===== src/rtl/eth_recv.sv =====
// UDP/IPv4 DNS-response header receiver on a 64-bit AXI-Stream MAC RX port.
// Define ETH_RECV_CSUM_EN to compile in the IPv4 header checksum check.
module eth_recv #(
  parameter logic [31:0] ip_daddr  = {8'd10, 8'd0, 8'd0, 8'd1},
  parameter logic [15:0] udp_sport = 16'd53,
  parameter logic [15:0] dport_min = 16'd50001,
  parameter logic [15:0] dport_max = 16'd51000
) (
  input  logic        clk156,
  input  logic        sys_rst_n,
  input  logic        m_axis_rx_tvalid,
  input  logic [63:0] m_axis_rx_tdata,
  input  logic [7:0]  m_axis_rx_tkeep,
  input  logic        m_axis_rx_tlast,
  input  logic        m_axis_rx_tuser,
  output logic        hdr_valid,
  output logic [31:0] hdr_saddr,
  output logic [15:0] hdr_dport,
  output logic [15:0] hdr_dns_id,
  output logic [31:0] rx_frame_cnt,
  output logic [31:0] rx_dns_cnt,
  output logic [31:0] rx_err_cnt
);

  typedef enum logic [1:0] {IDLE = 2'd0, HDR = 2'd1, PAYLOAD = 2'd2} state_t;

  // Big-endian 16-bit word starting at byte lane 'lane' of a beat.
  function automatic logic [15:0] be16(input logic [63:0] d, input logic [2:0] lane);
    return {d[{lane, 3'b000} +: 8], d[{lane + 3'd1, 3'b000} +: 8]};
  endfunction

  state_t      state, nxt_state;
  logic [2:0]  beat_idx, nxt_beat, cur_beat;
  logic [15:0] ethertype, nxt_ethertype, sport, nxt_sport, dport, nxt_dport;
  logic [15:0] dns_id, nxt_dns_id;
  logic [7:0]  ver_ihl, nxt_ver_ihl, proto, nxt_proto;
  logic [31:0] saddr, nxt_saddr, daddr, nxt_daddr;
  logic        qr, nxt_qr;
  logic        capture, frame_end, runt, hdr_match, csum_ok, qualify, frame_err;
  logic        unused_tkeep;

  // Frame length is never needed, so byte enables carry no information here.
  assign unused_tkeep = ^m_axis_rx_tkeep;

  assign capture   = m_axis_rx_tvalid && (state != PAYLOAD);
  assign cur_beat  = (state == IDLE) ? 3'd0 : beat_idx;
  assign frame_end = m_axis_rx_tvalid && m_axis_rx_tlast;

  always_ff @(posedge clk156 or negedge sys_rst_n) begin
    if (!sys_rst_n) begin
      state    <= IDLE;
      beat_idx <= 3'd0;
    end else begin
      state    <= nxt_state;
      beat_idx <= nxt_beat;
    end
  end

  always_comb begin
    nxt_state = state;
    nxt_beat  = beat_idx;
    if (m_axis_rx_tvalid) begin
      case (state)
        IDLE: begin
          if (m_axis_rx_tlast) begin
            nxt_state = IDLE;
          end else begin
            nxt_state = HDR;
            nxt_beat  = 3'd1;
          end
        end
        HDR: begin
          if (m_axis_rx_tlast) begin
            nxt_state = IDLE;
            nxt_beat  = 3'd0;
          end else if (beat_idx == 3'd5) begin
            nxt_state = PAYLOAD;
            nxt_beat  = 3'd0;
          end else begin
            nxt_beat  = beat_idx + 3'd1;
          end
        end
        PAYLOAD: begin
          if (m_axis_rx_tlast) begin
            nxt_state = IDLE;
          end else begin
            nxt_state = PAYLOAD;
          end
        end
        default: begin
          nxt_state = IDLE;
          nxt_beat  = 3'd0;
        end
      endcase
    end else begin
      nxt_state = state;
    end
  end

  // Next field values merge the current beat so a tlast on beat 5 still qualifies.
  always_comb begin
    nxt_ethertype = ethertype;
    nxt_ver_ihl   = ver_ihl;
    nxt_proto     = proto;
    nxt_saddr     = saddr;
    nxt_daddr     = daddr;
    nxt_sport     = sport;
    nxt_dport     = dport;
    nxt_dns_id    = dns_id;
    nxt_qr        = qr;
    if (capture) begin
      case (cur_beat)
        3'd1: begin
          nxt_ethertype = be16(m_axis_rx_tdata, 3'd4);
          nxt_ver_ihl   = m_axis_rx_tdata[55:48];
        end
        3'd2: nxt_proto = m_axis_rx_tdata[63:56];
        3'd3: begin
          nxt_saddr         = {be16(m_axis_rx_tdata, 3'd2), be16(m_axis_rx_tdata, 3'd4)};
          nxt_daddr[31:16]  = be16(m_axis_rx_tdata, 3'd6);
        end
        3'd4: begin
          nxt_daddr[15:0] = be16(m_axis_rx_tdata, 3'd0);
          nxt_sport       = be16(m_axis_rx_tdata, 3'd2);
          nxt_dport       = be16(m_axis_rx_tdata, 3'd4);
        end
        3'd5: begin
          nxt_dns_id = be16(m_axis_rx_tdata, 3'd2);
          nxt_qr     = m_axis_rx_tdata[39];
        end
        default: nxt_qr = qr;
      endcase
    end else begin
      nxt_qr = qr;
    end
  end

  always_ff @(posedge clk156 or negedge sys_rst_n) begin
    if (!sys_rst_n) begin
      ethertype <= 16'd0;
      ver_ihl   <= 8'd0;
      proto     <= 8'd0;
      saddr     <= 32'd0;
      daddr     <= 32'd0;
      sport     <= 16'd0;
      dport     <= 16'd0;
      dns_id    <= 16'd0;
      qr        <= 1'b0;
    end else begin
      ethertype <= nxt_ethertype;
      ver_ihl   <= nxt_ver_ihl;
      proto     <= nxt_proto;
      saddr     <= nxt_saddr;
      daddr     <= nxt_daddr;
      sport     <= nxt_sport;
      dport     <= nxt_dport;
      dns_id    <= nxt_dns_id;
      qr        <= nxt_qr;
    end
  end

`ifdef ETH_RECV_CSUM_EN
  // Sum of the header words carried by one beat (bytes 14-33 of the frame).
  function automatic logic [19:0] csum_beat(input logic [63:0] d, input logic [2:0] beat);
    case (beat)
      3'd1: return {4'd0, be16(d, 3'd6)};
      3'd2, 3'd3: return {4'd0, be16(d, 3'd0)} + {4'd0, be16(d, 3'd2)}
                       + {4'd0, be16(d, 3'd4)} + {4'd0, be16(d, 3'd6)};
      3'd4: return {4'd0, be16(d, 3'd0)};
      default: return 20'd0;
    endcase
  endfunction

  function automatic logic [15:0] csum_fold(input logic [19:0] s);
    logic [16:0] f1;
    logic [15:0] f2;
    f1 = {1'b0, s[15:0]} + {13'd0, s[19:16]};
    f2 = f1[15:0] + {15'd0, f1[16]};
    return f2;
  endfunction

  logic [19:0] csum_acc, nxt_csum_acc;

  always_comb begin
    if (!capture) begin
      nxt_csum_acc = csum_acc;
    end else if (cur_beat == 3'd0) begin
      nxt_csum_acc = 20'd0;
    end else begin
      nxt_csum_acc = csum_acc + csum_beat(m_axis_rx_tdata, cur_beat);
    end
  end

  always_ff @(posedge clk156 or negedge sys_rst_n) begin
    if (!sys_rst_n) begin
      csum_acc <= 20'd0;
    end else begin
      csum_acc <= nxt_csum_acc;
    end
  end

  assign csum_ok = (csum_fold(nxt_csum_acc) == 16'hFFFF);
`else
  assign csum_ok = 1'b1;
`endif

  assign runt = frame_end && ((state == IDLE) || ((state == HDR) && (beat_idx != 3'd5)));
  assign hdr_match = (nxt_ethertype == 16'h0800) && (nxt_ver_ihl == 8'h45) &&
                     (nxt_proto == 8'd17) && (nxt_daddr == ip_daddr) &&
                     (nxt_sport == udp_sport) && (nxt_dport >= dport_min) &&
                     (nxt_dport <= dport_max) && nxt_qr;
  assign qualify   = frame_end && !runt && m_axis_rx_tuser && csum_ok && hdr_match;
  assign frame_err = frame_end && (runt || !m_axis_rx_tuser || !csum_ok);

  always_ff @(posedge clk156 or negedge sys_rst_n) begin
    if (!sys_rst_n) begin
      hdr_valid    <= 1'b0;
      hdr_saddr    <= 32'd0;
      hdr_dport    <= 16'd0;
      hdr_dns_id   <= 16'd0;
      rx_frame_cnt <= 32'd0;
      rx_dns_cnt   <= 32'd0;
      rx_err_cnt   <= 32'd0;
    end else begin
      hdr_valid <= qualify;
      if (qualify) begin
        hdr_saddr  <= nxt_saddr;
        hdr_dport  <= nxt_dport;
        hdr_dns_id <= nxt_dns_id;
        rx_dns_cnt <= rx_dns_cnt + 32'd1;
      end
      if (frame_end) rx_frame_cnt <= rx_frame_cnt + 32'd1;
      if (frame_err) rx_err_cnt <= rx_err_cnt + 32'd1;
    end
  end

endmodule

===== config.mk =====
export PLATFORM = ihp-sg13g2
export DESIGN_NAME = eth_recv
export DESIGN_NICKNAME = d
export VERILOG_FILES = /design/src/rtl/eth_recv.sv
export SDC_FILE = /design/constraint.sdc
export NUM_CORES = 1
export LEC_CHECK = 0
export BUFFER_PORTS_ARGS = -buffer_cell sg13g2_buf_2
export CORE_MARGIN = 25
export CORE_UTILIZATION = 51
export CTS_CLUSTER_DIAMETER = 120
export DETAILED_ROUTE_END_ITERATION = 10
export GPL_TIMING_DRIVEN = 1
export PLACE_DENSITY = 0.82
export SETUP_SLACK_MARGIN = 0.2
export SYNTH_ARGS = -nofsm -noshare
export SYNTH_HDL_FRONTEND = slang
export SYNTH_SLANG_ARGS = --single-unit

===== constraint.sdc =====
create_clock -name clk156 -period 1.9 [get_ports clk156]
set_input_delay 0.38 -clock clk156 [delete_from_list [all_inputs] [get_ports clk156]]
set_output_delay 0.38 -clock clk156 [all_outputs]
set_load 0.05 [all_outputs]

===== ihp-sg13g2_excerpts/config.mk =====
# Some lines of ihp-sg13g2/config.mk
# The design's config.mk overrides what is set with ?=.
export DONT_USE_CELLS += \
sg13g2_lgcp_1 \
sg13g2_sighold \
sg13g2_slgcp_1 \
sg13g2_dfrbp_2
export CORE_MARGIN ?= 17.5
export PLACE_DENSITY ?= 0.65
export MIN_ROUTING_LAYER    ?= Metal2
export MAX_ROUTING_LAYER    ?= Metal5

===== ihp-sg13g2_excerpts/tech.lef =====
# Some lines of ihp-sg13g2/lef/sg13g2_tech.lef
LAYER Metal2
  TYPE ROUTING ;
  DIRECTION VERTICAL ;
  PITCH 0.48 ;
  WIDTH 0.20 ;
END Metal2
LAYER Metal3
  TYPE ROUTING ;
  DIRECTION HORIZONTAL ;
  PITCH 0.42 ;
  WIDTH 0.20 ;
END Metal3
LAYER Metal4
  TYPE ROUTING ;
  DIRECTION VERTICAL ;
  PITCH 0.48 ;
  WIDTH 0.20 ;
END Metal4
LAYER Metal5
  TYPE ROUTING ;
  DIRECTION HORIZONTAL ;
  PITCH 0.42 ;
  WIDTH 0.20 ;
END Metal5
# Some lines of ihp-sg13g2/lef/sg13g2_stdcell.lef
SITE CoreSite
  CLASS CORE ;
  SIZE 0.48 BY 3.78 ;
END CoreSite

===== ihp-sg13g2_excerpts/setRC.tcl =====
# Some lines of ihp-sg13g2/setRC.tcl
# kohm/um and pF/um, for estimates until the routed wires are extracted.
set_layer_rc -layer Metal2 -resistance 2.53519E-03 -capacitance 1.69121E-04
set_layer_rc -layer Metal3 -resistance 1.54329E-03 -capacitance 1.82832E-04
set_layer_rc -layer Metal4 -resistance 6.31424E-04 -capacitance 1.66454E-04
set_layer_rc -layer Metal5 -resistance 6.84051E-04 -capacitance 8.57431E-05
set_wire_rc -signal -resistance 2.07259E-03 -capacitance 1.73072E-04
set_wire_rc -clock -resistance 2.48603E-03 -capacitance 1.44812E-04

===== ihp-sg13g2_excerpts/cells.lib =====
/* Parts of the Liberty data used for synthesis and timing (excerpt, values as in the source). It
   holds, for a selection of cell families, the type with the most instances after synthesis of the
   first run. Some cells of the worst setup path after synthesis of the first run are included. Some
   of that path's arcs have their delay table, with only the index points near the path's slews and
   loads. Everything else is left out. */
/* ihp-sg13g2/lib/sg13g2_stdcell_typ_1p20V_25C.lib */
library (sg13g2_stdcell_typ_1p20V_25C) {
  delay_model : table_lookup;
  capacitive_load_unit (1,pf);
  leakage_power_unit : "1pW";
  time_unit : "1ns";
  voltage_unit : "1V";
  nom_temperature : 25;
  nom_voltage : 1.2;
  operating_conditions (sg13g2_stdcell_typ_1p20V_25C) {
    process : 1;
    temperature : 25;
    voltage : 1.2;
  }
  lu_table_template (TIMING_DELAY_7x7ds1) {
    variable_1 : input_net_transition;
    variable_2 : total_output_net_capacitance;
  }
  cell (sg13g2_buf_2) {
    area : 9.072;
    pin (X) {
      direction : "output";
      function : "A";
      timing () {
        related_pin : "A";
        timing_sense : positive_unate;
        timing_type : combinational;
        cell_fall (TIMING_DELAY_7x7ds1) {
          index_1 ("0.0186, 0.0966, 0.174");
          index_2 ("0.001, 0.0468, 0.078");
          values ( \
            "0.0610477, 0.122568, 0.157706", \
            "0.0973287, 0.160149, 0.195372", \
            "0.121182, 0.185907, 0.221283" \
          );
        }
      }
    }
    pin (A) {
      direction : "input";
      capacitance : 0.00261926;
      rise_capacitance : 0.002663;
      fall_capacitance : 0.00257552;
    }
  }
  cell (sg13g2_dfrbpq_1) {
    area : 48.9888;
    cell_leakage_power : 510.516;
    pin (Q) {
      direction : "output";
      function : "IQ";
    }
    pin (CLK) {
      direction : "input";
      capacitance : 0.00276968;
      rise_capacitance : 0.00296935;
      fall_capacitance : 0.00253673;
    }
    pin (D) {
      direction : "input";
      capacitance : 0.00141962;
      rise_capacitance : 0.00140953;
      fall_capacitance : 0.00142972;
    }
    pin (RESET_B) {
      direction : "input";
      capacitance : 0.00508666;
      rise_capacitance : 0.00509659;
      fall_capacitance : 0.00507838;
    }
    ff (IQ,IQN) {
      clear : "RESET_B'";
      clocked_on : "CLK";
      next_state : "D";
    }
  }
  cell (sg13g2_mux2_1) {
    area : 18.144;
    cell_leakage_power : 246.339;
    pin (X) {
      direction : "output";
      function : "(!S*A0)+(S*A1)";
    }
    pin (A0) {
      direction : "input";
      capacitance : 0.00278055;
      rise_capacitance : 0.00282301;
      fall_capacitance : 0.00273808;
    }
    pin (A1) {
      direction : "input";
      capacitance : 0.00288461;
      rise_capacitance : 0.0029269;
      fall_capacitance : 0.00284232;
    }
    pin (S) {
      direction : "input";
      capacitance : 0.00505031;
      rise_capacitance : 0.00509659;
      fall_capacitance : 0.00500403;
    }
  }
  cell (sg13g2_nand4_1) {
    area : 10.8864;
    pin (Y) {
      direction : "output";
      function : "!(A*B*C*D)";
      timing () {
        related_pin : "D";
        timing_sense : negative_unate;
        timing_type : combinational;
        cell_fall (TIMING_DELAY_7x7ds1) {
          index_1 ("0.0966, 0.174");
          index_2 ("0.001, 0.0234");
          values ( \
            "0.108794, 0.289985", \
            "0.1265, 0.313436" \
          );
        }
      }
    }
    pin (A) {
      direction : "input";
      capacitance : 0.00287103;
      rise_capacitance : 0.00290247;
      fall_capacitance : 0.00283958;
    }
    pin (B) {
      direction : "input";
      capacitance : 0.00301034;
      rise_capacitance : 0.00310698;
      fall_capacitance : 0.00291369;
    }
    pin (C) {
      direction : "input";
      capacitance : 0.00302907;
      rise_capacitance : 0.00313842;
      fall_capacitance : 0.00291972;
    }
    pin (D) {
      direction : "input";
      capacitance : 0.00299934;
      rise_capacitance : 0.00312127;
      fall_capacitance : 0.00287742;
    }
  }
  cell (sg13g2_nor3_1) {
    area : 9.072;
    pin (Y) {
      direction : "output";
      function : "!(A+B+C)";
      timing () {
        related_pin : "B";
        timing_sense : negative_unate;
        timing_type : combinational;
        cell_rise (TIMING_DELAY_7x7ds1) {
          index_1 ("0.0186, 0.0966");
          index_2 ("0.001, 0.0234");
          values ( \
            "0.0713288, 0.270165", \
            "0.0964829, 0.298894" \
          );
        }
      }
    }
    pin (A) {
      direction : "input";
      capacitance : 0.00301098;
      rise_capacitance : 0.00297013;
      fall_capacitance : 0.00305182;
    }
    pin (B) {
      direction : "input";
      capacitance : 0.00302226;
      rise_capacitance : 0.00301265;
      fall_capacitance : 0.00303188;
    }
    pin (C) {
      direction : "input";
      capacitance : 0.00289876;
      rise_capacitance : 0.00297618;
      fall_capacitance : 0.00282134;
    }
  }
  cell (sg13g2_or2_1) {
    area : 9.072;
    pin (X) {
      direction : "output";
      function : "(A+B)";
      timing () {
        related_pin : "A";
        timing_sense : positive_unate;
        timing_type : combinational;
        cell_fall (TIMING_DELAY_7x7ds1) {
          index_1 ("0.0186, 0.0966");
          index_2 ("0.001, 0.0234");
          values ( \
            "0.0927283, 0.157376", \
            "0.122088, 0.187558" \
          );
        }
      }
    }
    pin (A) {
      direction : "input";
      capacitance : 0.00246875;
      rise_capacitance : 0.0024593;
      fall_capacitance : 0.00247819;
    }
    pin (B) {
      direction : "input";
      capacitance : 0.00229712;
      rise_capacitance : 0.00234896;
      fall_capacitance : 0.00224527;
    }
  }
  cell (sg13g2_xnor2_1) {
    area : 14.5152;
    cell_leakage_power : 194.767;
    pin (Y) {
      direction : "output";
      function : "!(A^B)";
    }
    pin (A) {
      direction : "input";
      capacitance : 0.00562179;
      rise_capacitance : 0.00565498;
      fall_capacitance : 0.0055886;
    }
    pin (B) {
      direction : "input";
      capacitance : 0.00508831;
      rise_capacitance : 0.00510961;
      fall_capacitance : 0.00506701;
    }
  }
}

======== Cells and area after synthesis of the first run, for the excerpt's cell types ========
instances and area
  cell                           number  area (µm²)
  dfrbpq_1                       311     15,235.5
  mux2_1                         209     3,792.1
  xnor2_1                        52      754.8
  nor3_1                         41      372.0
  nand4_1                        39      424.6
  buf_2                          12      108.9
  or2_1                          3       27.2
  types not in the excerpt (27)  373     3,870.0
  all cells                      1,040   24,585.0

======== Cell delays on the worst setup path before layout of the first run ========
OpenSTA, ideal clock, no wires.
start of the path
  path kind ............................... input-to-reg
  input arrival ........................... 0.3800 ns
arcs
  cell      pins  transitions  input slew (ns)  fanout  load (pF)  arc delay (ns)  arrival at the output (ns)
  buf_8     A->X  rise->rise   0.0000           10      0.0319     0.0589          0.4389
  nand2b_1  B->Y  rise->fall   0.0285           2       0.0058     0.0616          0.5006
  nor3_1    B->Y  fall->rise   0.0496           1       0.0039     0.1069          0.6074
  buf_4     A->X  rise->rise   0.0965           10      0.0454     0.1493          0.7567
  mux2_1    S->X  rise->fall   0.0633           2       0.0058     0.1720          0.9287
  nor4_1    A->Y  fall->rise   0.0430           1       0.0031     0.1491          1.0778
  nand4_1   D->Y  rise->fall   0.1172           1       0.0026     0.1264          1.2041
  buf_2     A->X  fall->fall   0.0744           5       0.0132     0.1037          1.3078
  or2_1     A->X  fall->fall   0.0350           1       0.0036     0.1063          1.4141
  buf_4     A->X  fall->fall   0.0298           2       0.0203     0.0812          1.4954
  buf_16    A->X  fall->fall   0.0308           10      0.1088     0.0882          1.5835
  buf_16    A->X  fall->fall   0.0364           10      0.0500     0.0803          1.6638
  mux2_1    S->X  fall->rise   0.0258           1       0.0014     0.1199          1.7838
at the end point
  arrival ................................. 1.7838 ns
  data required time ...................... 1.7792 ns
  setup slack ............................. -0.0046 ns

==> results of run 1 <==
-- cell usage after synthesis, drive strengths merged --
| cell | number | area share |
|---|---|---|
| a21o | 3 | 0.0015 |
| a21oi | 6 | 0.0024 |
| a221oi | 1 | 0.00059 |
| a22oi | 2 | 0.00088 |
| and2 | 23 | 0.0085 |
| and3 | 6 | 0.0031 |
| and4 | 20 | 0.012 |
| buf | 57 | 0.031 |
| dfrbpq | 311 | 0.62 |
| inv | 29 | 0.0064 |
| mux2 | 209 | 0.15 |
| nand2 | 49 | 0.015 |
| nand2b | 10 | 0.0037 |
| nand3 | 28 | 0.010 |
| nand3b | 3 | 0.0015 |
| nand4 | 39 | 0.017 |
| nor2 | 43 | 0.013 |
| nor2b | 14 | 0.0052 |
| nor3 | 42 | 0.016 |
| nor4 | 30 | 0.014 |
| o21ai | 13 | 0.0048 |
| or2 | 3 | 0.0011 |
| or4 | 3 | 0.0018 |
| xnor2 | 52 | 0.031 |
| xor2 | 44 | 0.026 |
-- cell families (layout without fill, tap and decap cells) --
group,after synthesis,count (layout),synth area share
XOR/XNOR,96,96,0.0567
AO/OA/AOI/OAI,25,25,0.0103
flip-flops,311,311,0.620
AND/OR/NAND/NOR,313,313,0.122
buffers and inverters,86,531,0.0376
multiplexers,209,209,0.154
-- area by class of cell --
type / instances / area [sq um] / area share
inverters: 29 / 158 / 0.00517
clock inverters: 1 / 5.44 / 0.000178
flip-flops and latches: 311 / 15200 / 0.500
clock buffers: 49 / 2030 / 0.0664
multi-input cells: 643 / 8750 / 0.287
repair buffers: 452 / 4330 / 0.142
-- power by group through the flow --
stage          registers (W)  logic (W)  clock network, W
6_report              0.0109    0.00187           0.00523
3_3_place_gp          0.0109    0.00175                 0
5_1_grt               0.0110    0.00203           0.00550
4_1_cts               0.0109    0.00183           0.00527
2_1_floorplan         0.0110    0.00100                 0
3_5_place_dp          0.0109    0.00180                 0
-- path summary, 6_finish.rpt --
path	startpoint	end	cells past startpoint
worst max-delay path	beat_idx[1]	daddr[15]	18
worst min-delay path	m_axis_rx_tdata[26]	sport[2]	3
worst max register to register	beat_idx[1]	daddr[15]	18
worst min register to register	hdr_dport[13]	hdr_dport[13]	1
max in group asynchronous	sys_rst_n	rx_err_cnt[19]	4
min in group asynchronous	sys_rst_n	hdr_dns_id[5]	1
-- through the flow --
| stage | TNS (ns) | setup slack [ns] | power, W |
|---|---|---|---|
| 6_report | 0 | 0.0225 | 0.0180 |
| 5_1_grt | -0.152 | -0.111 | 0.0185 |
| 3_3_place_gp | -17.32 | -0.228 | 0.0126 |
| 4_1_cts | 0 | 0.118 | 0.0180 |
| 2_1_floorplan | 0 | 0.0108 | 0.0120 |
| 3_5_place_dp | -21.09 | -0.284 | 0.0127 |
-- per-layer routing --
layer	global-route usage	wire (um)	up-vias
Metal1	-	-	4797
Metal2	0.213	26500	4354
Metal5	0	2	-
Metal4	0.000473	734	2
Metal3	0.142	22200	143
-- state kept, by name (all words and copies together) (netlist names) --
signal        cells
rx_err_cnt       32
qr                1
hdr_saddr        32
proto             8
hdr_dns_id       16
saddr            32
ethertype        16
daddr            32
dport            16
rx_frame_cnt     32
rx_dns_cnt       32
dns_id           16
sport            16
state             2
hdr_valid         1
hdr_dport        16
ver_ihl           8
beat_idx          3
-- what timing repair did --
| action | 4_1_cts | 5_1_grt |
|---|---|---|
| cloned | 0 | 0 |
| gates resized for setup | 51 | 16 |
| setup buffers | 11 | 20 |
| pin swaps | 13 | 19 |
| endpoints found under the setup margin | 96 | 100 |
| endpoints found under the hold margin | 0 | 0 |
| hold buffers | 0 | 0 |
-- worst register-to-register path: stages (launching register included) --
cell,delay [ns]
dfrbpq_1,0.18
nand3b_1,0.13
buf_2,0.11
nor2_2,0.11
mux2_2,0.23
buf_1,0.09
buf_1,0.07
buf_1,0.06
buf_1,0.07
buf_1,0.07
buf_1,0.08
buf_1,0.07
buf_1,0.07
buf_1,0.07
buf_1,0.07
buf_1,0.07
buf_1,0.07
buf_1,0.06
buf_1,0.07
==> impl_metrics.env, run 1 <==
export IMPL_status="finished clean"
export IMPL_coreArea_sq_um=47200
export IMPL_setup_violations=0
export IMPL_fin_crit_sh=0.988
export IMPL_viasPerCell=6.26
export IMPL_drc=0
export IMPL_syn_area_sq_um=24600
export IMPL_worst_hold_slack_ns=0.263
export IMPL_overflow=0
export IMPL_p_sw_w=0.00315
export IMPL_final_core_util=0.647
export IMPL_critical_path_class="reg -> reg"
export IMPL_syn_to_final_growth_pct=24.1
export IMPL_cts_tree="done"
export IMPL_numCtsBuffers=48
export IMPL_layout_nets=1562
export IMPL_slew_viol_final=0
export IMPL_synth_fp_nets=1117
export IMPL_ys_warn_count=1
export IMPL_post_dp_cell_area_sq_um=27700
export IMPL_cap_violations=0
export IMPL_internal_power_w=0.0148
export IMPL_fp_dieW_um=270
export IMPL_worst_ep_arrival_time_ns=2.07
export IMPL_dr_pass1_iters=4
export IMPL_p_leak_nw=1290
export IMPL_io_buffers=229
export IMPL_cp_cell_sequence="nand3b_1 > buf_2 > nor2_2 > mux2_2 > buf_1 > buf_1 > buf_1 > buf_1 > buf_1 > buf_1 > buf_1 > buf_1 > buf_1 > buf_1 > buf_1 > buf_1 > buf_1 > buf_1"
export IMPL_cp_top_family="buffers and inverters"
export IMPL_grt_setup_unrepaired="true"
export IMPL_h_tree_depth=3
export IMPL_track_usage=0.0873
export IMPL_start_kind="flop"
export IMPL_well_tap_count=0
export IMPL_grt_pass1_wl_mm=73.8
export IMPL_wl_per_cell_um=33.3
export IMPL_initial_core_util=0.521
export IMPL_ys_seq_area_frac=0.620
export IMPL_clkPwrFrac=0.291
export IMPL_synth_cell_type_count=34
export IMPL_ys_seq_elements=311
export IMPL_drive_gt1_frac=0.265
export IMPL_clock_sinks=311
export IMPL_critPathCaptureType="flop"
export IMPL_die_area_sq_um=72700
export IMPL_cp_slowest_stage_delay_ns=0.23
export IMPL_final_common_cell="dfrbpq_1"
export IMPL_stdcell_area_sq_um=30500
export IMPL_diodes=0
export IMPL_insertion_delay_ns=0.31
export IMPL_dpl_hpwl_mm=37.8
export IMPL_cpMostUsedCell="buf_1"
export IMPL_gp_routability_congestion=0.553
export IMPL_grt_pass1_vias=9895
export IMPL_final_cell_mix="306 x dfrbpq_1, 252 x buf_2, 205 x mux2_1"
export IMPL_clk_pin_slew_worst_paths_ns=0.03
export IMPL_syn_area_per_cell_sq_um=23.6
export IMPL_die_y_um=270
export IMPL_netlist_instances=1040
export IMPL_power_density_nw_per_um2=589
export IMPL_grt_max_degree=9
export IMPL_sequentialPowerShare=0.605
export IMPL_pwr_share_comb=0.104
export IMPL_clock_skew_ns=0.00903
export IMPL_switching_share=0.175
export IMPL_finalHoldViolations=0
export IMPL_drv_fanout=0
export IMPL_numPlacedInstances=1404
export IMPL_num_vias=9296
export IMPL_rows=57
export IMPL_hold_path_class="in -> reg"
export IMPL_root_buffer="buf_8"
export IMPL_cts_max_path_buffers=3
export IMPL_ant_nets=0
export IMPL_io_pins=238
export IMPL_final_cells=1485
export IMPL_worst_path_buf_inv=15
export IMPL_period_needed_ns=1.88
export IMPL_r2r_slack_ns=0.02
export IMPL_crit_slowest_cell="mux2_2"
export IMPL_worstPathRequired_ns=2.09
export IMPL_slew_headroom=0.904
export IMPL_path_max_fanout=4
export IMPL_vdd_drop_max_mv=7.64
export IMPL_max_freq_mhz=533
export IMPL_drt_iter0_drc=364
export IMPL_antenna_found_initial=0
export IMPL_worst_pin_slew_ns=0.242
export IMPL_wl_mm=49.5
export IMPL_fillers=2062
Power figures use the tool's default switching activity.
==> run 2: changes to the inputs <==
--- a/config.mk
+++ b/config.mk
@@ -5,7 +5,7 @@
 export SDC_FILE = /design/constraint.sdc
 export NUM_CORES = 1
 export LEC_CHECK = 0
-export BUFFER_PORTS_ARGS = -buffer_cell sg13g2_buf_2
+export BUFFER_PORTS_ARGS = -buffer_cell sg13g2_buf_4
 export CORE_MARGIN = 25
 export CORE_UTILIZATION = 51
 export CTS_CLUSTER_DIAMETER = 120
==> impl_metrics.env, run 2 (synthesis results as in run 1) <==
export IMPL_status="finished clean"
export IMPL_track_usage=0.0878
export IMPL_cp_depth=11
export IMPL_wl_mm=49.3
export IMPL_slew_viol_final=0
export IMPL_switching_share=0.173
export IMPL_final_cell_mix="305 x dfrbpq_1, 243 x buf_4, 208 x mux2_1"
export IMPL_critical_path_class="reg -> reg"
export IMPL_num_vias=9193
export IMPL_max_freq_mhz=547
export IMPL_drive_gt1_frac=0.265
export IMPL_numCtsBuffers=48
export IMPL_p_leak_nw=1260
export IMPL_worst_ep_arrival_time_ns=2.01
export IMPL_setup_violations=0
export IMPL_well_tap_count=0
export IMPL_diodes=0
export IMPL_cts_max_path_buffers=3
export IMPL_fp_dieW_um=270
export IMPL_holdBufCountCts=0
export IMPL_die_y_um=270
export IMPL_p_sw_w=0.00311
export IMPL_drc=0
export IMPL_wl_per_cell_um=33.5
export IMPL_root_buffer="buf_8"
export IMPL_io_pins=238
export IMPL_final_cells=1473
export IMPL_final_common_cell="dfrbpq_1"
export IMPL_path_max_fanout=8
export IMPL_power_density_nw_per_um2=569
export IMPL_layout_nets=1550
export IMPL_worst_hold_slack_ns=0.252
export IMPL_pwr_share_comb=0.106
export IMPL_cpMostUsedCell="buf_8"
export IMPL_cp_top_family="simple AND/OR/NAND/NOR gates"
export IMPL_rows=57
export IMPL_overflow=0
export IMPL_grt_setup_unrepaired="true"
export IMPL_cts_tree="done"
export IMPL_clk_pin_slew_worst_paths_ns=0.03
export IMPL_cp_slowest_stage_delay_ns=0.20
export IMPL_start_kind="flop"
export IMPL_syn_to_final_growth_pct=28.7
export IMPL_clkPwrFrac=0.289
export IMPL_clock_sinks=311
export IMPL_period_needed_ns=1.83
export IMPL_fin_crit_sh=0.962
export IMPL_numPlacedInstances=1396
export IMPL_finalHoldViolations=0
export IMPL_dpl_hpwl_mm=38.5
export IMPL_grt_pass1_wl_mm=74.2
export IMPL_initial_core_util=0.521
export IMPL_die_area_sq_um=72700
export IMPL_clock_skew_ns=0.00952
export IMPL_worst_path_buf_inv=4
export IMPL_worstPathRequired_ns=2.08
export IMPL_cp_cell_sequence="buf_1 > and2_1 > a21o_1 > and3_1 > and4_1 > nand4_1 > buf_2 > or2_2 > buf_8 > buf_8 > mux2_1"
export IMPL_worst_pin_slew_ns=0.265
export IMPL_slew_headroom=0.894
export IMPL_ant_nets=0
export IMPL_crit_slowest_cell="dfrbpq_1"
export IMPL_worstHoldPathCells=3
export IMPL_grt_pass1_vias=9844
export IMPL_worst_r2r_cell_count=11
export IMPL_dr_pass1_iters=4
export IMPL_internal_power_w=0.0149
export IMPL_antenna_found_initial=0
export IMPL_vdd_drop_max_mv=18.4
export IMPL_coreArea_sq_um=47200
export IMPL_io_buffers=229
export IMPL_sequentialPowerShare=0.605
export IMPL_grt_max_degree=9
export IMPL_cap_violations=0
export IMPL_drt_iter0_drc=440
export IMPL_gp_routability_congestion=0.550
export IMPL_insertion_delay_ns=0.31
export IMPL_h_tree_depth=3
export IMPL_critPathCaptureType="flop"
export IMPL_drv_fanout=0
export IMPL_hold_path_class="in -> reg"
export IMPL_totalPowerFinal_w=0.0180
export IMPL_viasPerCell=6.24
[run 2: tightest hold or removal path, delay by kind of cell]
| family | cells | cell delay, ns |
|---|---|---|
| and+or+nand+nor | 1 | 0.03 |
| buffers and inverters | 1 | 0.07 |
| AOI/OAI and AO/OA | 1 | 0.04 |
[run 2: metal layers]
metal / part of all wire / GRT usage / wire length [um]
Metal5: 0 / 0 / 0
Metal4: 0.020 / 0.00284 / 986
Metal2: 0.53 / 0.214 / 26100
Metal3: 0.45 / 0.142 / 22200
[run 2: area by class of cell]
type                       count  area [sq um]
multi-input combinational    643          8700
fill                        2003         15500
sequential                   311         15200
clock buffer                  49          2030
inverter                      29           158
clock inverter                 1          5.44
timing repair buffer         440          5490
[run 2: worst paths after layout]
kind                       slack [ns]             end           startpoint
min in group asynchronous        0.33   hdr_dns_id[6]            sys_rst_n
setup reg to reg                 0.07  hdr_dns_id[10]             state[0]
setup / recovery                 0.07  hdr_dns_id[10]             state[0]
max in group asynchronous        0.95    hdr_saddr[1]            sys_rst_n
hold / removal                   0.25        sport[2]  m_axis_rx_tdata[26]
hold reg to reg                  0.27   hdr_dport[13]        hdr_dport[13]
[run 2: through the flow]
| step | TNS (ns) | setup WS [ns] | area (sq um) | utilization |
|---|---|---|---|---|
| 2_1_floorplan | 0 | 0.0108 | 24700 | - |
| 3_3_place_gp | -13.09 | -0.174 | 28900 | 0.614 |
| 3_5_place_dp | -15.91 | -0.223 | 28900 | 0.614 |
| 4_1_cts | 0 | 0.0996 | 31600 | 0.669 |
| 5_1_grt | -2.68 | -0.0738 | 31600 | 0.671 |
| 6_report | 0 | 0.0713 | 31600 | 0.671 |
[run 2: repair_timing]
| action | in CTS | in global routing |
|---|---|---|
| pin swaps | 22 | 9 |
| setup buffers | 23 | 4 |
| resized for setup | 52 | 10 |
| endpoints found under the setup margin | 96 | 124 |
| cloned | 0 | 0 |
[run 2: power by group through the flow]
stage                     Combinational (W)  Clock, W  Sequential, W
after global placement              0.00182         0         0.0109
after floorplan                     0.00100         0         0.0110
after detailed placement            0.00186         0         0.0109
after global routing                0.00208   0.00549         0.0110
after CTS                           0.00191   0.00526         0.0109
final                               0.00191   0.00520         0.0109
==> run 3: changes to the inputs <==
--- a/config.mk
+++ b/config.mk
@@ -7,11 +7,11 @@
 export LEC_CHECK = 0
 export BUFFER_PORTS_ARGS = -buffer_cell sg13g2_buf_4
 export CORE_MARGIN = 25
-export CORE_UTILIZATION = 51
+export CORE_UTILIZATION = 55
 export CTS_CLUSTER_DIAMETER = 120
 export DETAILED_ROUTE_END_ITERATION = 10
 export GPL_TIMING_DRIVEN = 1
-export PLACE_DENSITY = 0.82
+export PLACE_DENSITY = 0.85
 export SETUP_SLACK_MARGIN = 0.2
 export SYNTH_ARGS = -nofsm -noshare
 export SYNTH_HDL_FRONTEND = slang
==> constraint.sdc (replaced) <==
create_clock -name clk156 -period 2.3 [get_ports clk156]
set_input_delay 0.46 -clock clk156 [delete_from_list [all_inputs] [get_ports clk156]]
set_output_delay 0.46 -clock clk156 [all_outputs]
set_load 0.05 [all_outputs]
==> impl_metrics.env, run 3 (synthesis results as in run 1) <==
export IMPL_clock_sinks=311
export IMPL_slew_headroom=0.846
export IMPL_vdd_drop_max_mv=6.60
export IMPL_root_buffer="buf_8"
export IMPL_final_core_util=0.691
export IMPL_final_common_cell="dfrbpq_1"
export IMPL_io_buffers=229
export IMPL_grt_setup_unrepaired="true"
export IMPL_syn_to_final_growth_pct=23.2
export IMPL_viasPerCell=6.49
export IMPL_grt_pass1_wl_mm=74.0
export IMPL_clk_pin_slew_worst_paths_ns=0.03
export IMPL_status="finished clean"
export IMPL_drive_gt1_frac=0.228
export IMPL_drc=0
export IMPL_cap_violations=0
export IMPL_worst_pin_slew_ns=0.387
export IMPL_final_cell_mix="311 x dfrbpq_1, 239 x buf_4, 209 x mux2_1"
export IMPL_numCtsBuffers=48
export IMPL_path_max_fanout=7
export IMPL_initial_core_util=0.561
export IMPL_fin_setup_tns_ns=0
export IMPL_overflow=0
export IMPL_dpl_hpwl_mm=37.9
export IMPL_wl_per_cell_um=35.2
export IMPL_finalHoldViolations=0
export IMPL_num_vias=9033
export IMPL_wl_metal4_mm=1.28
export IMPL_coreArea_sq_um=43800
export IMPL_ant_nets=0
export IMPL_track_usage=0.0926
export IMPL_insertion_delay_ns=0.31
export IMPL_cts_tree="done"
export IMPL_hold_path_class="reg -> reg"
export IMPL_p_leak_nw=1110
export IMPL_drt_metal2_wl_mm=25.4
export IMPL_diodes=0
export IMPL_grt_max_degree=9
export IMPL_fin_crit_sh=0.871
export IMPL_fp_dieW_um=261
export IMPL_holdBufCountCts=0
export IMPL_drv_fanout=0
export IMPL_die_y_um=261
export IMPL_die_area_sq_um=68300
export IMPL_layout_nets=1468
export IMPL_rows=55
export IMPL_antenna_found_initial=0
export IMPL_stdcell_area_sq_um=30300
export IMPL_gp_routability_congestion=0.563
export IMPL_max_freq_mhz=499
export IMPL_h_tree_depth=3
export IMPL_wl_mm=48.9
export IMPL_period_needed_ns=2.00
export IMPL_power_density_nw_per_um2=489
export IMPL_start_kind="flop"
export IMPL_worst_ep_arrival_time_ns=2.19
export IMPL_dr_pass1_iters=4
export IMPL_slew_viol_final=0
export IMPL_drt_iter0_drc=421
export IMPL_worstPathRequired_ns=2.48
export IMPL_setup_violations=0
export IMPL_cts_max_path_buffers=3
export IMPL_io_pins=238
export IMPL_critPathCaptureType="flop"
export IMPL_clock_skew_ns=0.0156
export IMPL_metal3_length_mm=22.3
export IMPL_fillers=1811
export IMPL_well_tap_count=0
export IMPL_post_dp_cell_area_sq_um=28100
export IMPL_grt_pass1_vias=9715
export IMPL_critical_path_class="reg -> reg"
-- run 3: routing by layer --
metal / vias up / global-route usage / part of all wire
Metal1: 4592 / - / -
Metal2: 4287 / 0.228 / 0.52
Metal3: 154 / 0.150 / 0.46
Metal4: 0 / 0.000943 / 0.026
Metal5: - / 0 / 0
-- run 3: critical path: stages (launching register included) --
cell      delay [ns]
dfrbpq_1        0.24
nand3b_1        0.13
nor2_1          0.11
buf_4           0.15
mux2_1          0.20
nor4_1          0.18
nand4_1         0.20
or2_2           0.23
buf_4           0.13
buf_1           0.14
mux2_1          0.16
-- run 3: area by class of cell --
type,count,area (sq um),area share
inverter,29,158,0.00521
timing repair buffer,358,4370,0.144
sequential,311,15200,0.503
clock buffer,49,2030,0.0669
multi-input combinational,643,8480,0.280
clock inverter,1,5.44,0.000180
-- run 3: power by group --
part / switching [W] / internal, W
Sequential: 0.000332 / 0.00867
Combinational: 0.000746 / 0.000766
Clock: 0.00150 / 0.00281
-- run 3: metrics by stage --
stage | total power (W) | setup WS, ns | hold slack [ns] | cells
2_1_floorplan | 0.00992 | 0.315 | 0.279 | 1040
3_3_place_gp | 0.0104 | 0.0247 | 0.268 | 1333
3_5_place_dp | 0.0105 | 0.000259 | 0.268 | 1333
4_1_cts | 0.0148 | 0.201 | 0.278 | 1385
5_1_grt | 0.0152 | 0.150 | 0.288 | 1391
6_report | 0.0148 | 0.296 | 0.276 | 1391
-- run 3: final timing paths --
kind / startpoint / endpoint / slack (ns) / depth (start not counted)
hold / removal: rx_dns_cnt[31] / rx_dns_cnt[31] / 0.28 / 1
min in group asynchronous: sys_rst_n / daddr[29] / 0.54 / 2
hold reg to reg: rx_dns_cnt[31] / rx_dns_cnt[31] / 0.28 / 1
max in group asynchronous: sys_rst_n / rx_frame_cnt[1] / 1.14 / 4
setup / recovery: beat_idx[1] / hdr_dns_id[3] / 0.30 / 10
setup reg to reg: beat_idx[1] / hdr_dns_id[3] / 0.30 / 10
-- run 3: what timing repair did --
| item | CTS | global route |
|---|---|---|
| setup buffers | 2 | 6 |
| pin swaps | 0 | 3 |
| resized for setup | 1 | 11 |
| endpoints found under the setup margin | 1 | 78 |
